<file path="config.mk">
export PLATFORM = asap7
export DESIGN_NAME = program_loader_flat
export DESIGN_NICKNAME = d
export VERILOG_FILES = /design/src/rtl/program_loader_pkg.sv /design/src/rtl/program_loader_if.sv /design/src/rtl/program_loader_word_assembler.sv /design/src/rtl/program_loader.sv /design/src/flat_wrapper.sv
export SDC_FILE = /design/constraint.sdc
export NUM_CORES = 1
export LEC_CHECK = 0
export ABC_AREA = 1
export BUFFER_PORTS_ARGS = -buffer_cell BUFx2_ASAP7_75t_R
export CORE_ASPECT_RATIO = 1.1
export CORE_MARGIN = 1
export CORE_UTILIZATION = 39
export CORNER = TC
export CTS_BUF_LIST = BUFx8_ASAP7_75t_R
export DETAILED_ROUTE_END_ITERATION = 10
export GPL_TIMING_DRIVEN = 0
export SLEW_MARGIN = 15
export SYNTH_ARGS = -nofsm -noshare
export SYNTH_HDL_FRONTEND = slang
export SYNTH_SLANG_ARGS = --single-unit
</file>
<file path="constraint.sdc">
# times in ps, capacitances in fF
create_clock -name clk -period 452 [get_ports clk]
set_clock_uncertainty 10 [all_clocks]
set_input_delay 0 -clock clk [delete_from_list [all_inputs] [get_ports clk]]
set_output_delay 0 -clock clk [all_outputs]
set_load 1 [all_outputs]
</file>
<file path="src/rtl/program_loader_pkg.sv">
// Shared definitions for the program loader and the instruction decoder.
// LOADER_CHECKSUM_EN adds the S_CSUM state (trailing XOR checksum byte).
package loader_pkg;

  localparam int          WORD_W       = 32;
  localparam int          BYTE_W       = 8;
  localparam int          LEN_BYTES    = 4;
  // Decoder raises core_end when it fetches this word.
  localparam logic [31:0] END_SENTINEL = 32'hffff_ff00;

  typedef enum logic [2:0] {
    S_LEN,
    S_DATA,
`ifdef LOADER_CHECKSUM_EN
    S_CSUM,
`endif
    S_TERM,
    S_DONE,
    S_ERR
  } state_e;

endpackage

</file>
<file path="src/rtl/program_loader_if.sv">
// Host byte link plus instruction memory write port of the program loader.
interface program_loader_if #(
  parameter int ADDR_W = 12
) ();
  import loader_pkg::*;

  logic                  rx_valid;
  logic [BYTE_W-1:0]     rx_data;
  logic                  rx_ready;
  logic                  imem_we;
  logic [ADDR_W-1:0]     imem_addr;
  logic [WORD_W-1:0]     imem_wdata;

  // Loader side.
  modport slave (
    input  rx_valid, rx_data,
    output rx_ready, imem_we, imem_addr, imem_wdata
  );

  // Host / memory side.
  modport master (
    output rx_valid, rx_data,
    input  rx_ready, imem_we, imem_addr, imem_wdata
  );
endinterface

</file>
<file path="src/rtl/program_loader_word_assembler.sv">
// Packs accepted bytes into a little-endian 32-bit word (first byte -> [7:0]).
// word is valid only together with word_valid, which fires on the 4th byte.
module word_assembler
  import loader_pkg::*;
(
  input  logic              clk,
  input  logic              rstn,
  input  logic              en,
  input  logic              clr,
  input  logic [BYTE_W-1:0] data,
  output logic [WORD_W-1:0] word,
  output logic              word_valid
);

  logic [1:0]  idx_q;
  logic [23:0] sh_q;

  // The 4th byte completes the word combinationally so the FSM acts on it
  // at the same edge that accepts it.
  assign word       = {data, sh_q};
  assign word_valid = en && (idx_q == 2'(LEN_BYTES - 1));

  // Byte index and shift register; oldest byte drifts down to [7:0].
  always_ff @(posedge clk) begin
    if (!rstn || clr) begin
      idx_q <= '0;
      sh_q  <= '0;
    end else if (en) begin
      idx_q <= idx_q + 2'd1;
      sh_q  <= {data, sh_q[23:8]};
    end
  end

endmodule

</file>
<file path="src/rtl/program_loader.sv">
// Length-prefixed byte stream -> instruction memory loader.
// Writes N words at addresses 0..N-1, then END_SENTINEL at address N.
// LOADER_CHECKSUM_EN: a trailing XOR checksum byte over all prior bytes is
// checked before the sentinel is written.
import loader_pkg::*;

module program_loader #(
  parameter int ADDR_W = 12
) (
  input  logic              clk,
  input  logic              rstn,
  program_loader_if.slave   bus,
  output logic              load_done,
  output logic              load_err,
  output logic [ADDR_W:0]   words_loaded
);

  // Largest N that still leaves a slot for the sentinel.
  localparam logic [31:0] MAX_LEN = 32'((64'd1 << ADDR_W) - 64'd1);

  state_e              state_q, state_d;
  logic [ADDR_W-1:0]   len_q, len_d;
  logic [ADDR_W:0]     cnt_q, cnt_d;
  logic                we_q, we_d;
  logic [ADDR_W-1:0]   addr_q, addr_d;
  logic [WORD_W-1:0]   wdata_q, wdata_d;
  logic                rx_ready, accept, data_left;
  logic                asm_en, asm_clr, word_valid;
  logic [WORD_W-1:0]   word;
`ifdef LOADER_CHECKSUM_EN
  logic [BYTE_W-1:0]   csum_q;
`endif

  // Once all N words are written, the S_DATA cycle that hands off to
  // S_TERM must not swallow the byte that follows the program.
  assign data_left = (cnt_q != {1'b0, len_q});
  assign rx_ready  = (state_q == S_LEN) || ((state_q == S_DATA) && data_left)
`ifdef LOADER_CHECKSUM_EN
                     || (state_q == S_CSUM)
`endif
                     ;
  assign accept    = bus.rx_valid && rx_ready;
  assign asm_en    = accept && ((state_q == S_LEN) || (state_q == S_DATA));
  assign asm_clr   = (state_q != S_LEN) && (state_q != S_DATA);

  assign bus.rx_ready   = rx_ready;
  assign bus.imem_we    = we_q;
  assign bus.imem_addr  = addr_q;
  assign bus.imem_wdata = wdata_q;
  assign load_done      = (state_q == S_DONE);
  assign load_err       = (state_q == S_ERR);
  assign words_loaded   = cnt_q;

  word_assembler u_asm (
    .clk        (clk),
    .rstn       (rstn),
    .en         (asm_en),
    .clr        (asm_clr),
    .data       (bus.rx_data),
    .word       (word),
    .word_valid (word_valid)
  );

  // Next-state and next write-port values.
  always_comb begin
    state_d = state_q;
    len_d   = len_q;
    cnt_d   = cnt_q;
    we_d    = 1'b0;
    addr_d  = addr_q;
    wdata_d = wdata_q;
    case (state_q)
      S_LEN: begin
        if (word_valid) begin
          if (word > MAX_LEN) begin
            state_d = S_ERR;
          end else begin
            len_d = word[ADDR_W-1:0];
            if (word == '0) begin
              state_d = S_TERM;
              we_d    = 1'b1;
              addr_d  = '0;
              wdata_d = END_SENTINEL;
            end else begin
              state_d = S_DATA;
            end
          end
        end
      end
      S_DATA: begin
        if (!data_left) begin
          state_d = S_TERM;
          we_d    = 1'b1;
          addr_d  = len_q;
          wdata_d = END_SENTINEL;
        end else if (word_valid) begin
          we_d    = 1'b1;
          addr_d  = cnt_q[ADDR_W-1:0];
          wdata_d = word;
          cnt_d   = cnt_q + (ADDR_W+1)'(1);
`ifdef LOADER_CHECKSUM_EN
          if (cnt_d == {1'b0, len_q}) state_d = S_CSUM;
`endif
        end
      end
`ifdef LOADER_CHECKSUM_EN
      S_CSUM: begin
        if (accept) begin
          if (bus.rx_data == csum_q) begin
            state_d = S_TERM;
            we_d    = 1'b1;
            addr_d  = len_q;
            wdata_d = END_SENTINEL;
          end else begin
            state_d = S_ERR;
          end
        end
      end
`endif
      S_TERM:  state_d = S_DONE;
      S_DONE:  state_d = S_DONE;
      S_ERR:   state_d = S_ERR;
      default: state_d = S_LEN;
    endcase
  end

  // State, counters and registered write port.
  always_ff @(posedge clk) begin
    if (!rstn) begin
      state_q <= S_LEN;
      len_q   <= '0;
      cnt_q   <= '0;
      we_q    <= 1'b0;
      addr_q  <= '0;
      wdata_q <= '0;
    end else begin
      state_q <= state_d;
      len_q   <= len_d;
      cnt_q   <= cnt_d;
      we_q    <= we_d;
      addr_q  <= addr_d;
      wdata_q <= wdata_d;
    end
  end

`ifdef LOADER_CHECKSUM_EN
  // Running XOR over length and data bytes; the checksum byte is excluded.
  always_ff @(posedge clk) begin
    if (!rstn)       csum_q <= '0;
    else if (asm_en) csum_q <= csum_q ^ bus.rx_data;
  end
`endif

endmodule

</file>
<file path="src/flat_wrapper.sv">
// flat-port wrapper written by rule: the top's interface ports become plain ports
module program_loader_flat 
#(
  parameter int ADDR_W = 12
)
  (clk, rstn, load_done, load_err, words_loaded, bus_rx_valid, bus_rx_data, bus_rx_ready, bus_imem_we, bus_imem_addr, bus_imem_wdata);
  program_loader_if #(.ADDR_W(ADDR_W)) bus_i ();
  input  logic clk;
  input  logic rstn;
  output logic load_done;
  output logic load_err;
  output logic [ADDR_W:0] words_loaded;
  input wire logic [$bits(bus_i.rx_valid)-1:0] bus_rx_valid;
  input wire logic [$bits(bus_i.rx_data)-1:0] bus_rx_data;
  output wire logic [$bits(bus_i.rx_ready)-1:0] bus_rx_ready;
  output wire logic [$bits(bus_i.imem_we)-1:0] bus_imem_we;
  output wire logic [$bits(bus_i.imem_addr)-1:0] bus_imem_addr;
  output wire logic [$bits(bus_i.imem_wdata)-1:0] bus_imem_wdata;
  assign bus_i.rx_valid = bus_rx_valid;
  assign bus_i.rx_data = bus_rx_data;
  assign bus_rx_ready = bus_i.rx_ready;
  assign bus_imem_we = bus_i.imem_we;
  assign bus_imem_addr = bus_i.imem_addr;
  assign bus_imem_wdata = bus_i.imem_wdata;
  program_loader #(.ADDR_W(ADDR_W)) u_core (.clk(clk), .rstn(rstn), .bus(bus_i), .load_done(load_done), .load_err(load_err), .words_loaded(words_loaded));
endmodule
</file>
<file path="asap7_excerpts/config.mk">
# Some lines of asap7/config.mk
# The design's config.mk overrides what is set with ?=.
export DONT_USE_CELLS          = *x1p*_ASAP7* *xp*_ASAP7*
export DONT_USE_CELLS          += SDF* ICG*
export IO_PLACER_H             ?= M4
export IO_PLACER_V             ?= M5
export PLACE_DENSITY ?= 0.60
export MIN_ROUTING_LAYER       ?= M2
export MIN_CLK_ROUTING_LAYER   ?= M4
export MAX_ROUTING_LAYER       ?= M7
</file>
<file path="asap7_excerpts/tech.lef">
# Some lines of asap7/lef/asap7_tech_1x_201209.lef
LAYER M1
  TYPE ROUTING ;
  DIRECTION VERTICAL ;
  PITCH 0.036 ;
  WIDTH 0.018 ;
END M1
LAYER M2
  TYPE ROUTING ;
  DIRECTION HORIZONTAL ;
  WIDTH 0.018 ;
  PITCH 0.045 0.036 ;
END M2
LAYER M3
  TYPE ROUTING ;
  DIRECTION VERTICAL ;
  PITCH 0.036 ;
  WIDTH 0.018 ;
END M3
LAYER M4
  TYPE ROUTING ;
  DIRECTION HORIZONTAL ;
  PITCH 0.048 ;
  WIDTH 0.024 ;
END M4
LAYER M5
  TYPE ROUTING ;
  DIRECTION VERTICAL ;
  PITCH 0.048 ;
  WIDTH 0.024 ;
END M5
LAYER M6
  TYPE ROUTING ;
  DIRECTION HORIZONTAL ;
  PITCH 0.064 ;
  WIDTH 0.032 ;
END M6
LAYER M7
  TYPE ROUTING ;
  DIRECTION VERTICAL ;
  PITCH 0.064 ;
  WIDTH 0.032 ;
  TYPE ROUTING ;
  DIRECTION VERTICAL ;
END M7
# Some lines of asap7/lef/asap7sc7p5t_28_R_1x_220121a.lef
SITE asap7sc7p5t
  CLASS CORE ;
  SIZE 0.054 BY 0.270 ;
END asap7sc7p5t
</file>
<file path="asap7_excerpts/setRC.tcl">
# Some lines of asap7/setRC.tcl
# kohm/um and fF/um, for estimates until the routed wires are extracted.
set_layer_rc -layer M2 -resistance 4.62311E-02 -capacitance 1.84542E-01
set_layer_rc -layer M3 -resistance 3.63251E-02 -capacitance 1.53955E-01
set_layer_rc -layer M4 -resistance 2.03083E-02 -capacitance 1.89434E-01
set_layer_rc -layer M5 -resistance 1.93005E-02 -capacitance 1.71593E-01
set_layer_rc -layer M6 -resistance 1.18619E-02 -capacitance 1.76146E-01
set_layer_rc -layer M7 -resistance 1.25311E-02 -capacitance 1.47030E-01
set_wire_rc -signal -resistance 3.23151E-02 -capacitance 1.73323E-01
set_wire_rc -clock -resistance 5.13971E-02 -capacitance 1.44549E-01
</file>
<file path="asap7_excerpts/cells.lib">
/* An excerpt, not the whole library; the values are those that the flow read. It holds, for a
   selection of cell families, the type with the most total area after synthesis (run 1). It also
   covers part of the worst setup path after layout (run 1). Some of that path's arcs have their
   delay table, in full. The other tables are samples, cut to their first index points. All files
   have the units and conditions of the first. Everything else is left out. */
/* asap7/lib/NLDM/asap7sc7p5t_AO_RVT_TT_nldm_211120.lib.gz */
library (asap7sc7p5t_AO_RVT_TT_nldm_211120) {
  delay_model : table_lookup;
  capacitive_load_unit (1,ff);
  leakage_power_unit : "1pW";
  time_unit : "1ps";
  voltage_unit : "1V";
  nom_temperature : 25;
  nom_voltage : 0.7;
  operating_conditions (PVT_0P7V_25C) {
    process : 1;
    temperature : 25;
    voltage : 0.7;
  }
  cell (AOI21x1_ASAP7_75t_R) {
    area : 0.11664;
    leakage_power () {
      value : 126.959;
    }
    pin (Y) {
      direction : output;
      function : "(!A1 * !B) + (!A2 * !B)";
    }
    pin (A1) {
      direction : input;
      capacitance : 1.11252;
      rise_capacitance : 1.09883;
      fall_capacitance : 1.11252;
    }
    pin (A2) {
      direction : input;
      capacitance : 0.963289;
      rise_capacitance : 0.963289;
      fall_capacitance : 0.962465;
    }
    pin (B) {
      direction : input;
      capacitance : 1.13437;
      rise_capacitance : 1.13437;
      fall_capacitance : 1.1324;
    }
  }
}
/* asap7/lib/NLDM/asap7sc7p5t_INVBUF_RVT_TT_nldm_220122.lib.gz */
library (asap7sc7p5t_INVBUF_RVT_TT_nldm_211120) {
  lu_table_template (delay_template_7x7_x1) {
    variable_1 : input_net_transition;
    variable_2 : total_output_net_capacitance;
  }
  cell (BUFx3_ASAP7_75t_R) {
    area : 0.08748;
    pin (Y) {
      direction : output;
      function : "A";
      timing () {
        related_pin : "A";
        timing_sense : positive_unate;
        timing_type : combinational;
        cell_fall (delay_template_7x7_x1) {
          index_1 ("5, 10, 20, 40, 80, 160, 320");
          index_2 ("1.44, 2.88, 5.76, 11.52, 23.04, 46.08, 92.16");
          values ( \
            "16.6395, 18.8667, 22.6254, 29.2754, 41.9648, 67.0208, 116.975", \
            "18.3329, 20.5664, 24.3236, 30.9962, 43.6936, 68.7655, 118.733", \
            "22.0225, 24.2364, 27.9728, 34.4761, 47.1618, 72.2073, 122.171", \
            "28.2286, 30.5576, 34.4179, 41.1153, 53.6814, 78.6843, 128.637", \
            "36.802, 39.3076, 43.3931, 50.3196, 63.009, 88.0221, 137.98", \
            "48.5232, 51.374, 55.7983, 62.9923, 75.8811, 100.929, 150.946", \
            "64.3952, 67.6884, 72.6856, 80.5673, 93.6845, 118.575, 168.232" \
          );
        }
      }
    }
    pin (A) {
      direction : input;
      capacitance : 0.62959;
      rise_capacitance : 0.62959;
      fall_capacitance : 0.629566;
    }
  }
  cell (INVx1_ASAP7_75t_R) {
    area : 0.04374;
    pin (Y) {
      direction : output;
      function : "!A";
      timing () {
        related_pin : "A";
        timing_sense : negative_unate;
        timing_type : combinational;
        cell_rise (delay_template_7x7_x1) {
          index_1 ("5, 10, 20, 40, 80, 160, 320");
          index_2 ("0.72, 1.44, 2.88, 5.76, 11.52, 23.04, 46.08");
          values ( \
            "6.90715, 9.84125, 15.5755, 26.9756, 49.6911, 95.0852, 185.841", \
            "8.69936, 11.6159, 17.3129, 28.738, 51.4415, 96.774, 187.526", \
            "11.5932, 15.2686, 21.1646, 32.4575, 55.0418, 100.506, 191.151", \
            "15.6899, 20.6986, 28.2361, 39.9619, 62.513, 107.798, 198.791", \
            "21.0838, 28.1233, 38.7407, 54.3196, 77.9532, 123.03, 213.516", \
            "28.5652, 38.3047, 53.061, 74.7708, 106.1, 154.007, 243.749", \
            "38.8422, 52.0426, 72.259, 102.852, 146.785, 210.057, 305.864" \
          );
        }
      }
    }
    pin (A) {
      direction : input;
      capacitance : 0.619928;
      rise_capacitance : 0.619928;
      fall_capacitance : 0.619647;
    }
  }
}
/* asap7/lib/NLDM/asap7sc7p5t_SEQ_RVT_TT_nldm_220123.lib */
library (asap7sc7p5t_SEQ_RVT_TT_nldm_220123) {
  lu_table_template (delay_template_7x7) {
    variable_1 : input_net_transition;
    variable_2 : total_output_net_capacitance;
  }
  power_lut_template (passive_power_template_7x1) {
    variable_1 : input_transition_time;
  }
  cell (DFFHQNx1_ASAP7_75t_R) {
    area : 0.2916;
    leakage_power () {
      value : 229.737;
    }
    pin (QN) {
      direction : output;
      function : "IQN";
      timing () {
        related_pin : "CLK";
        timing_sense : non_unate;
        timing_type : rising_edge;
        cell_fall (delay_template_7x7) {
          index_1 ("5, 10, 20, 40, 80, 160, 320");
          index_2 ("0.72, 1.44, 2.88, 5.76, 11.52, 23.04, 46.08");
          values ( \
            "45.3965, 50.6291, 58.9449, 71.3712, 92.0028, 130.155, 205.035", \
            "47.1353, 52.3665, 60.6831, 73.1098, 93.7363, 131.906, 206.78", \
            "50.4067, 55.6394, 63.9543, 76.3841, 97.0178, 135.181, 210.049", \
            "56.0443, 61.2689, 69.5821, 82.014, 102.663, 140.816, 215.688", \
            "63.7522, 69.0054, 77.3232, 89.7627, 110.403, 148.556, 223.446", \
            "74.2208, 79.4393, 87.7537, 100.194, 120.85, 159.017, 233.905", \
            "88.24, 93.4425, 101.744, 114.199, 134.848, 173.039, 247.907" \
          );
        }
      }
    }
    pin (CLK) {
      direction : input;
      capacitance : 0.474736;
      rise_capacitance : 0.474467;
      fall_capacitance : 0.474736;
      internal_power () {
        when : "(!D * !QN)";
        fall_power (passive_power_template_7x1) {
          index_1 ("5, 10");
          values ( \
            "0.573837, 0.570405" \
          );
        }
      }
    }
    pin (D) {
      direction : input;
      capacitance : 0.558822;
      rise_capacitance : 0.558822;
      fall_capacitance : 0.555706;
    }
    ff (IQN,IQNN) {
      clocked_on : "CLK";
      next_state : "!D";
    }
  }
}
/* asap7/lib/NLDM/asap7sc7p5t_SIMPLE_RVT_TT_nldm_211120.lib.gz */
library (asap7sc7p5t_SIMPLE_RVT_TT_nldm_211120) {
  cell (NAND3x1_ASAP7_75t_R) {
    area : 0.16038;
    leakage_power () {
      value : 116.986;
    }
    pin (Y) {
      direction : output;
      function : "(!A) + (!B) + (!C)";
    }
    pin (A) {
      direction : input;
      capacitance : 1.29358;
      rise_capacitance : 1.29249;
      fall_capacitance : 1.29358;
    }
    pin (B) {
      direction : input;
      capacitance : 1.26033;
      rise_capacitance : 1.26033;
      fall_capacitance : 1.20717;
    }
    pin (C) {
      direction : input;
      capacitance : 1.208;
      rise_capacitance : 1.208;
      fall_capacitance : 1.14982;
    }
  }
}
</file>
# --- The excerpt's cells in the synthesized netlist (run 1) ---
synth_cells_by_type:
  columns: ["cell", "count", "total_area_um2"]
  rows:
  - ["DFFHQNx1", 99, 28.868]
  - ["NAND3x1", 73, 11.708]
  - ["AOI21x1", 93, 10.848]
  - ["INVx1", 100, 4.374]
  - ["BUFx3", 9, 0.787]
  - ["types not in the excerpt (23)", 289, 30.283]
  - ["total", 663, 86.868]

# --- Worst setup path after layout (run 1), arc by arc ---
# With extracted wires. A load is pins plus wire; the timer also models wire resistance, so a delay can differ from the table's value at that load.
layout_launch:
  kind: "register to register"
  launch_clk_at_ps: 54.8
layout_path_arcs:
  columns: ["cell", "pins", "edges", "wire_delay_in_ps", "in_slew_ps", "fanout", "output_load_fF", "arc_delay_ps", "t_out_ps"]
  rows:
  - ["DFFHQNx1", "CLK to QN", "rise to fall", 0.0, 18.2, 3, 2.85, 63.1, 117.9]
  - ["INVx1", "A to Y", "fall to rise", 0.2, 35.1, 1, 0.64, 14.2, 132.3]
  - ["AND3x1", "A to Y", "rise to rise", 0.0, 15.3, 1, 0.86, 25.4, 157.7]
  - ["BUFx3", "A to Y", "rise to rise", 0.1, 14.4, 10, 11.82, 32.9, 190.7]
  - ["INVx2", "A to Y", "rise to fall", 0.5, 40.3, 6, 7.11, 26.2, 217.5]
  - ["AOI21x1", "B to Y", "fall to rise", 1.4, 33.8, 7, 7.48, 45.1, 263.9]
  - ["OAI21x1", "A2 to Y", "rise to fall", 1.4, 75.6, 2, 2.94, 27.6, 292.8]
  - ["BUFx3", "A to Y", "fall to fall", 0.3, 33.1, 10, 7.62, 33.6, 326.7]
  - ["BUFx3", "A to Y", "fall to fall", 1.3, 23.9, 10, 8.31, 31.7, 359.7]
  - ["AOI21x1", "A2 to Y", "fall to rise", 1.1, 24.7, 1, 0.66, 14.6, 375.5]
  - ["OA21x2", "B to Y", "rise to rise", 0.0, 19.7, 1, 0.58, 23.0, 398.5]
  - ["BUFx2", "A to Y", "rise to rise", 0.0, 8.8, 1, 0.60, 16.6, 415.2]
layout_capture:
  arrival_ps: 415.2
  required_time_ps: 486.4
  setup_slack_ps: 71.3

==> flow_metrics.tcl, run 1 <==
set metrics [dict create \
    outcome "completed" \
    path_cells "INVx1, AND3x1, BUFx3, INVx2, AOI21x1, OAI21x1, BUFx3, BUFx3, AOI21x1, OA21x2, BUFx2" \
    path_class "reg -> reg" \
    synth_cell_types 28 \
    power.density_nw_per_um2 4910 \
    worst_ep_arrival_time_ps 415 \
    synth_fp_nets 674 \
    cp-start-kind "flop" \
    p_comb_share_pct 9.8 \
    synth_area_per_cell_um2 0.131 \
    gr-usage-all-layers_pct 7.79 \
    cts.sinks 99 \
    ys_ff_latch 99 \
    io_pins 72 \
    synth_top_area_cell "DFFHQNx1" \
    drive_gt1_share_pct 27.3 \
    n_antenna_cell 0 \
    place_worst_setup_slack_ps 78.0 \
    seq_power_share_pct 56.0 \
    root_buffer "BUFx8" \
    nNetsFinal 784 \
    synthSimpleGateAreaFrac_pct 24.7 \
    chipHeight_um 17.7 \
    max_freq_mhz 2630 \
    synth-compound-area-share_pct 26.2 \
    wl_per_cell_um 2.02 \
    fin_crit_ps 381 \
    dieArea_um2 286 \
    gp_congestion 0.564 \
    clk_path_buf_depth 2 \
    rsz0062_at_grt "no" \
    p_clk_share_pct 34.2 \
    path_clk_slew_ps 18 \
    peakVddDrop_mv 1.75 \
    dr.pass1.iters 4 \
    end_kind "flop" \
    netlist_area_um2 86.9 \
    grt_overflow 0 \
    ant_nets 0 \
    viasPerCell 6.63 \
    final-seq-area_um2 28.9 \
    mostFrequentLayoutCell "BUFx2" \
    dr_total_vias 5905 \
    grt_pass1_wl_um 2820 \
    internal-power_w 0.000362 \
    drt-total-wl_um 1800 \
    die_w_um 16.2 \
    synth_cells 663 \
    finalCritPeriodShare_pct 84.2 \
    synth_top_area_share_pct 33.2 \
    drv_cap 0 \
    path_common_cell "BUFx3" \
    area_growth_pct 14.5 \
    insertion_delay_ps 56 \
    start_util_pct 39.7 \
    multi_input_area_um2 49.6 \
    cpLargestDelayFamily "buffers and inverters" \
    p_sw_share_pct 25.8 \
    tightestPinTransition_ps 89.0 \
    port_buffers 71 \
    cts_tree "done" \
    crit_fanout 10 \
    finalSetupViolations 0 \
    max_slew_margin_pct 72.2 \
    rows 57 \
    yosys-top-cells-area "DFFHQNx1 (33%), NAND3x1 (13%), AOI21x1 (12%)" \
    synth_comb_area_leader "compound AO/OA/AOI/OAI gates" \
    max_stage_delay_ps 63 \
    crit_required_ps 486 \
    fin_ws_ps 71.3 \
    coreArea_um2 219 \
    drc_errors 0 \
    p_leak_nw 89.7 \
    grt_max_degree 15 \
    hold_viol 0 \
    synth_xor_area_share_pct 6.16 \
    cts_made_buffers 9 \
    dp_hpwl_um 1410 \
    p_sw_w 0.000126 \
    final_cell_mix "BUFx2 (132), INVx1 (103), DFFHQNx1 (99), AOI21x1 (93), OAI21x1 (74)" \
    tns_ps 0 \
    drtIter0Drc 114 \
    hp-class "in -> reg" \
    synth_fa_ha_area_share_pct 0 \
    htreeDepth 3 \
    fillers 1094 \
    crit_slowest_cell "DFFHQNx1" \
    maxSlewViolCount 0 \
    seq_area_frac_synth_pct 33.2 \
    grt_pass1_vias 5586 \
    ys_warn_count 1 \
    crit_buf_inv 6 \
    postCtsSetupBuffers 0 \
]
## worst register-to-register path: cells and delay by family (launching register included)
kind	cells	stage delay, ps
compound gates	4	114
buf+inv	6	158
flops	1	63
simple gates	1	25
## kinds of logic after synthesis
| logic type | after synthesis |
|---|---|
| XOR/XNOR | 33 |
| AND/OR/NAND/NOR | 181 |
| flip-flops | 99 |
| buffers and inverters | 149 |
| AO/OA/AOI/OAI | 201 |
## synthesized netlist by cell type
master      n
OR2x2       2
AOI22x1     1
AND4x1      7
BUFx4f      4
NAND2x2     1
DFFHQNx1   99
NOR2x2      1
OAI21x1    74
BUFx3       9
NAND3x1    73
XOR2x2     22
AND3x1     11
NOR2x1     34
AOI21x1    93
INVx2       1
XOR2x1      1
BUFx2      33
OA21x2     13
XNOR2x1     3
AO21x1     19
NAND2x1    44
AOI211x1    1
AND2x2      6
BUFx6f      2
OR5x1       1
XNOR2x2     7
NOR3x1      1
INVx1     100
## state kept, by name, summed over array words and instances, names as in the netlist
name / flops
u_core.bus.imem_wdata: 32
u_core.u_asm.sh_q: 24
u_core.words_loaded: 13
u_core.bus.imem_addr: 12
u_core.len_q: 12
u_core.state_q: 3
u_core.u_asm.idx_q: 2
u_core.bus.imem_we: 1
## repair_timing
action                    CTS  global route
hold endpoints to repair   24             0
resized for setup           0             0
hold buffers               28             0
## metal layers
metal	vias up	routed length, um	track usage, %
M1	2361	-	-
M2	3281	778	18.3
M3	224	869	15.7
M4	39	111	1.64
M5	0	42	2.25
M6	0	0	0
M7	-	0	0
## cell type report
cell class	instances	area share, %
multi-input cells	415	49.9
repair buffers	99	7.26
well taps	114	3.34
inverters	101	4.46
clock inverters	5	0.279
clock buffers	10	1.76
flip-flops and latches	99	29.0
plain buffers	48	3.97
## power groups by stage
stage	combinational, W	sequential [W]	clock, W
2_1_floorplan	0.0000372	0.000281	0
4_1_cts	0.0000479	0.000274	0.000169
5_1_grt	0.0000501	0.000273	0.000176
3_3_place_gp	0.0000435	0.000283	0
6_report	0.0000480	0.000273	0.000167
3_5_place_dp	0.0000438	0.000283	0
## worst paths after layout
check	startpoint	to	slack (ps)	cells past startpoint
worst max-delay path	u_core.state_q[0]$_SDFFE_PN0P_	u_core.u_asm.sh_q[18]$_SDFFE_PP0P_	71	11
worst min register to register	u_core.u_asm.sh_q[15]$_SDFFE_PP0P_	u_core.u_asm.sh_q[7]$_SDFFE_PP0P_	51	1
worst min-delay path	rstn	u_core.state_q[2]$_SDFFE_PN0P_	8	5
worst max register to register	u_core.state_q[0]$_SDFFE_PN0P_	u_core.u_asm.sh_q[18]$_SDFFE_PP0P_	71	11
## metrics by stage
| stage | hold slack [ps] | power, W | instance area [um^2] | instances | utilization, % |
|---|---|---|---|---|---|
| 2_1_floorplan | -6.43 | 0.000319 | 86.9 | 663 | - |
| 3_3_place_gp | 15.5 | 0.000327 | 95.4 | 848 | 43.6 |
| 3_5_place_dp | 15.4 | 0.000327 | 95.4 | 848 | 43.6 |
| 4_1_cts | 5.01 | 0.000490 | 99.4 | 891 | 45.5 |
| 5_1_grt | 8.31 | 0.000499 | 99.4 | 891 | 45.5 |
| 6_report | 8.36 | 0.000488 | 99.4 | 891 | 45.5 |
No activity file was read; power rests on OpenSTA's default activity.
==> run 2: changes to the inputs <==
==> constraint.sdc (replaced) <==
# times in ps, capacitances in fF
create_clock -name clk -period 350 [get_ports clk]
set_clock_uncertainty 10 [all_clocks]
set_input_delay 0 -clock clk [delete_from_list [all_inputs] [get_ports clk]]
set_output_delay 0 -clock clk [all_outputs]
set_load 1 [all_outputs]
==> flow_metrics.tcl, run 2 (synthesis gave the netlist of run 1 again) <==
set metrics [dict create \
    power.density_nw_per_um2 6260 \
    crit_required_ps 389 \
    drc_errors 0 \
    whs_ps 8.04 \
    dr_total_vias 5951 \
    gr-usage-all-layers_pct 7.81 \
    start_util_pct 39.7 \
    dp_hpwl_um 1410 \
    final_cell_mix "BUFx2 (124), INVx1 (103), DFFHQNx1 (99), AOI21x1 (93), OAI21x1 (74)" \
    mostFrequentLayoutCell "BUFx2" \
    path_class "reg -> reg" \
    wl_per_cell_um 2.01 \
    dr_wl_m3_um 881 \
    finalSetupViolations 0 \
    max_slew_margin_pct 72.3 \
    drive_gt1_share_pct 28.6 \
    cts_made_buffers 9 \
    drtIter0Drc 91 \
    hp-class "in -> reg" \
    gp_congestion 0.564 \
    hold_viol 0 \
    insertion_delay_ps 56 \
    r2r-start "u_core.words_loaded[10]$_SDFFE_PN0P_" \
    end_kind "flop" \
    crit_start "u_core.words_loaded[10]$_SDFFE_PN0P_" \
    wl_m4_um 107 \
    dieArea_um2 286 \
    crit_fanout 10 \
    htreeDepth 3 \
    io_pins 72 \
    p_leak_nw 93.4 \
    path_clk_slew_ps 19 \
    grt_pass1_vias 5621 \
    peakVddDrop_mv 2.25 \
    hold_start "rstn" \
    root_buffer "BUFx8" \
    outcome "completed" \
    rows 57 \
    largest_register_ff_count 32 \
    worst_ep_arrival_time_ps 378 \
    place_area_um2 95.4 \
    grt_pass1_wl_um 2830 \
    maxSlewViolCount 0 \
    die_w_um 16.2 \
    m2Wirelength_um 784 \
    area_growth_pct 16.2 \
    grt_overflow 0 \
    cp-start-kind "flop" \
    nNetsFinal 797 \
    drt-total-wl_um 1820 \
    max_freq_mhz 2950 \
    chipHeight_um 17.7 \
    fin_area_um2 101 \
    grt_max_degree 15 \
    rsz0062_at_grt "no" \
    finalCritPeriodShare_pct 96.8 \
    viasPerCell 6.58 \
    clk_path_buf_depth 2 \
    n_antenna_cell 0 \
    ant_nets 0 \
    cts_tree "done" \
    dr.pass1.iters 3 \
    fillers 1084 \
    port_buffers 71 \
    fin_crit_ps 339 \
    drv_cap 0 \
    tightestPinTransition_ps 88.7 \
    coreArea_um2 219 \
    cts.sinks 99 \
]
==> run 2: changes by cell type in the layout (fill, tap and decap cells not counted) <==
cell,change
NAND2x1,-1
BUFx6f,+3
NAND2x2,+1
BUFx2,-8
INVx2,-1
INVx3,+1
BUFx3,+18
==> run 2: metal layers <==
layer  track usage, %  vias to the layer above  share of wire (%)
M7                  0                        -                  0
M6                  0                        0                  0
M5               2.25                        0                2.4
M4               1.66                       38                5.9
M3               15.7                      225                 49
M2               18.3                     3300                 43
M1                  -                     2388                  -
==> run 2: cell type report <==
type / count / area (um^2) / area share (%)
Buffer: 48 / 4.24 / 4.20
Clock buffer: 10 / 1.75 / 1.73
Clock inverter: 5 / 0.277 / 0.274
Inverter: 101 / 4.45 / 4.41
Multi-Input combinational cell: 415 / 49.7 / 49.2
Sequential cell: 99 / 28.9 / 28.6
Tap cell: 114 / 3.32 / 3.29
Timing Repair Buffer: 112 / 8.35 / 8.28
==> run 2: through the flow <==
stage | power, W | setup slack (ps) | setup TNS, ps | utilization (%) | cells
floorplan | 0.000411 | 14.1 | 0 | - | 663
global placement | 0.000422 | -22.3 | -907 | 43.6 | 848
detailed placement | 0.000422 | -24.0 | -1013 | 43.6 | 848
CTS | 0.000634 | 2.18 | 0 | 45.7 | 894
global route | 0.000646 | 0.290 | 0 | 46.2 | 904
finish | 0.000632 | 11.1 | 0 | 46.2 | 904
==> run 2: path summary, 6_finish.rpt <==
| check | to | slack, ps | cells after the start |
|---|---|---|---|
| worst max register to register | u_core.bus.imem_wdata[30]$_SDFFE_PN0P_ | 11 | 11 |
| worst min-delay path | u_core.state_q[2]$_SDFFE_PN0P_ | 8 | 5 |
| worst max-delay path | u_core.bus.imem_wdata[30]$_SDFFE_PN0P_ | 11 | 11 |
| worst min register to register | u_core.u_asm.sh_q[7]$_SDFFE_PP0P_ | 51 | 1 |
==> run 2: timing repair <==
item	in CTS	in global routing
setup buffers	3	10
resized for setup	7	10
pin swaps	0	3
hold buffers	28	0
endpoints found under the setup margin	73	72
hold endpoints to repair	24	0
==> run 2: worst max-delay path: stages, from the launching register on <==
cell and delay, ps:
DFFHQNx1 68, XNOR2x2 42, NAND2x1 12, NOR2x1 14
NAND2x1 14, OAI21x1 26, NAND2x2 25, OAI21x1 21
BUFx6f 30, BUFx6f 27, NAND3x1 21, AOI21x1 12
==> run 2: report_power, final <==
part / total [W] / switching, W / internal [W]
Combinational: 0.0000634 / 0.0000380 / 0.0000254
Clock: 0.000215 / 0.000114 / 0.000101
Sequential: 0.000353 / 0.0000106 / 0.000343
Total: 0.000632 / 0.000163 / 0.000469
==> run 3: changes to the inputs <==
--- a/config.mk
+++ b/config.mk
@@ -6,14 +6,15 @@
 export NUM_CORES = 1
 export LEC_CHECK = 0
 export ABC_AREA = 1
-export BUFFER_PORTS_ARGS = -buffer_cell BUFx2_ASAP7_75t_R
+export BUFFER_PORTS_ARGS = -buffer_cell BUFx3_ASAP7_75t_R
 export CORE_ASPECT_RATIO = 1.1
 export CORE_MARGIN = 1
-export CORE_UTILIZATION = 39
+export CORE_UTILIZATION = 55
 export CORNER = TC
 export CTS_BUF_LIST = BUFx8_ASAP7_75t_R
 export DETAILED_ROUTE_END_ITERATION = 10
 export GPL_TIMING_DRIVEN = 0
+export PLACE_DENSITY = 0.8
 export SLEW_MARGIN = 15
 export SYNTH_ARGS = -nofsm -noshare
 export SYNTH_HDL_FRONTEND = slang
==> flow_metrics.tcl, run 3 (synthesis gave the netlist of run 1 again) <==
set metrics [dict create \
    outcome "completed" \
    hold_start "rstn" \
    max_stage_delay_ps 69 \
    viasPerCell 6.82 \
    r2r-start "u_core.words_loaded[2]$_SDFFE_PN0P_" \
    start_util_pct 56.2 \
    r2r_slack_ps 11 \
    grt_pass1_vias 5668 \
    power_w 0.000643 \
    peakVddDrop_mv 2.65 \
    whs_ps 5.57 \
    nNetsFinal 797 \
    path_cells "XNOR2x2, NAND2x1, NOR2x1, NAND2x1, OAI21x1, NAND2x2, OAI21x1, BUFx6f, BUFx6f, NAND3x1, AOI21x1" \
    finalSetupViolations 0 \
    port_buffers 71 \
    timing.rr.end "u_core.bus.imem_wdata[28]$_SDFFE_PN0P_" \
    drt-total-wl_um 1710 \
    crit_fanout 10 \
    max_freq_mhz 2950 \
    fillers 746 \
    tightestPinTransition_ps 89.2 \
    finalNonFillerCells 887 \
    chipHeight_um 15.2 \
    mostFrequentLayoutCell "INVx1" \
    cts_made_buffers 9 \
    drc_errors 0 \
    ant_nets 0 \
    fin_crit_ps 339 \
    die_w_um 14.0 \
    root_buffer "BUFx8" \
    final_cell_mix "INVx1 (101), DFFHQNx1 (99), BUFx3 (95), AOI21x1 (93), OAI21x1 (74)" \
    worst_ep_arrival_time_ps 378 \
    place_worst_setup_slack_ps -18.2 \
    clk_path_buf_depth 2 \
    area_growth_pct 17.3 \
    gp_congestion 0.573 \
    min_to "u_core.state_q[2]$_SDFFE_PN0P_" \
    drtIter0Drc 84 \
    crit_required_ps 389 \
    hold_viol 0 \
    finalCritPeriodShare_pct 96.8 \
    grt_overflow 0 \
    fin_util_pct 65.9 \
    p_leak_nw 98.1 \
    path_clk_slew_ps 19 \
    grt_pass1_wl_um 2730 \
    dr.pass1.iters 4 \
    power.density_nw_per_um2 6300 \
    dp_hpwl_um 1310 \
    cts_tree "done" \
    rsz0062_at_grt "no" \
    fin_ws_ps 11.3 \
    cts.sinks 99 \
    dr_total_vias 6050 \
    dieArea_um2 212 \
    maxSlewViolCount 0 \
    crit_slowest_cell "DFFHQNx1" \
    gr-usage-all-layers_pct 10.1 \
    dp.cells 830 \
    drv_cap 0 \
    coreArea_um2 155 \
    n_antenna_cell 0 \
    io_pins 72 \
    insertion_delay_ps 56 \
    end_kind "flop" \
    wl_per_cell_um 1.93 \
    largest_register_ff_count 32 \
    max_slew_margin_pct 72.1 \
    grt_max_degree 17 \
    path_class "reg -> reg" \
    hp-class "in -> reg" \
    htreeDepth 3 \
    cp-start-kind "flop" \
    hold-path-cell-count 5 \
    rows 48 \
    rr_worst_depth 11 \
    drive_gt1_share_pct 29.0 \
]
[run 3: changes by cell type in the layout (fill, tap and decap cells not counted), sizes merged]
cell | before | now
CKINVDC | 0 | 1
[run 3: metrics by stage]
step	cell area (um^2)	setup TNS, ps
detailed placement	95.9	-653
floorplan	86.9	0
finish	102	0
global placement	95.9	-578
CTS	101	-103
global route	102	0
[run 3: how the worst max path moves through the flow]
stage | from | end | depth (start not counted)
3_3_place_gp | u_core.state_q[0]$_SDFFE_PN0P_ | u_core.len_q[9]$_SDFFE_PN0P_ | 10
5_1_grt | u_core.state_q[0]$_SDFFE_PN0P_ | u_core.u_asm.sh_q[15]$_SDFFE_PP0P_ | 10
2_1_floorplan | u_core.state_q[0]$_SDFFE_PN0P_ | u_core.u_asm.idx_q[1]$_SDFFE_PP0P_ | 10
4_1_cts | u_core.words_loaded[9]$_SDFFE_PN0P_ | u_core.bus.imem_addr[1]$_SDFFE_PN0P_ | 10
6_report | u_core.words_loaded[2]$_SDFFE_PN0P_ | u_core.bus.imem_wdata[28]$_SDFFE_PN0P_ | 11
3_5_place_dp | u_core.state_q[0]$_SDFFE_PN0P_ | u_core.len_q[6]$_SDFFE_PN0P_ | 10
[run 3: layout make-up]
type                    instances  area, um^2  area share (%)
plain buffers                  48        4.33            4.25
clock buffers                  10        1.75            1.72
clock inverters                 6       0.685           0.672
inverters                     101        4.43            4.35
multi-input cells             415        49.7            48.7
flip-flops and latches         99        28.9            28.3
well taps                      96        2.80            2.75
repair buffers                112        9.39            9.21
[run 3: where the power goes]
group	switching (W)	total, W	internal (W)
clock network	0.000121	0.000226	0.000105
logic	0.0000380	0.0000645	0.0000264
registers	0.0000105	0.000353	0.000342
[run 3: what timing repair did]
action	4_1_cts	5_1_grt
hold endpoints to repair	29	0
pin swaps	0	2
setup endpoints to repair	73	72
resized for setup	3	16
setup buffers	1	12
hold buffers	28	0
[run 3: worst max-delay path: cells and delay by family (launching register included)]
family | cells | cell delay (ps)
compound gates | 3 | 60
simple gates | 5 | 87
buf+inv | 2 | 58
flops | 1 | 69
xor+xnor | 1 | 42
[run 3: layer usage]
metal	share of wire (%)	track usage, %	vias up	wire length (um)
M6	0	0	0	0
M1	-	-	2387	-
M4	7.3	2.40	37	125
M3	51	20.5	279	865
M7	0	0	-	0
M5	2.0	2.57	0	34
M2	40	23.2	3347	685
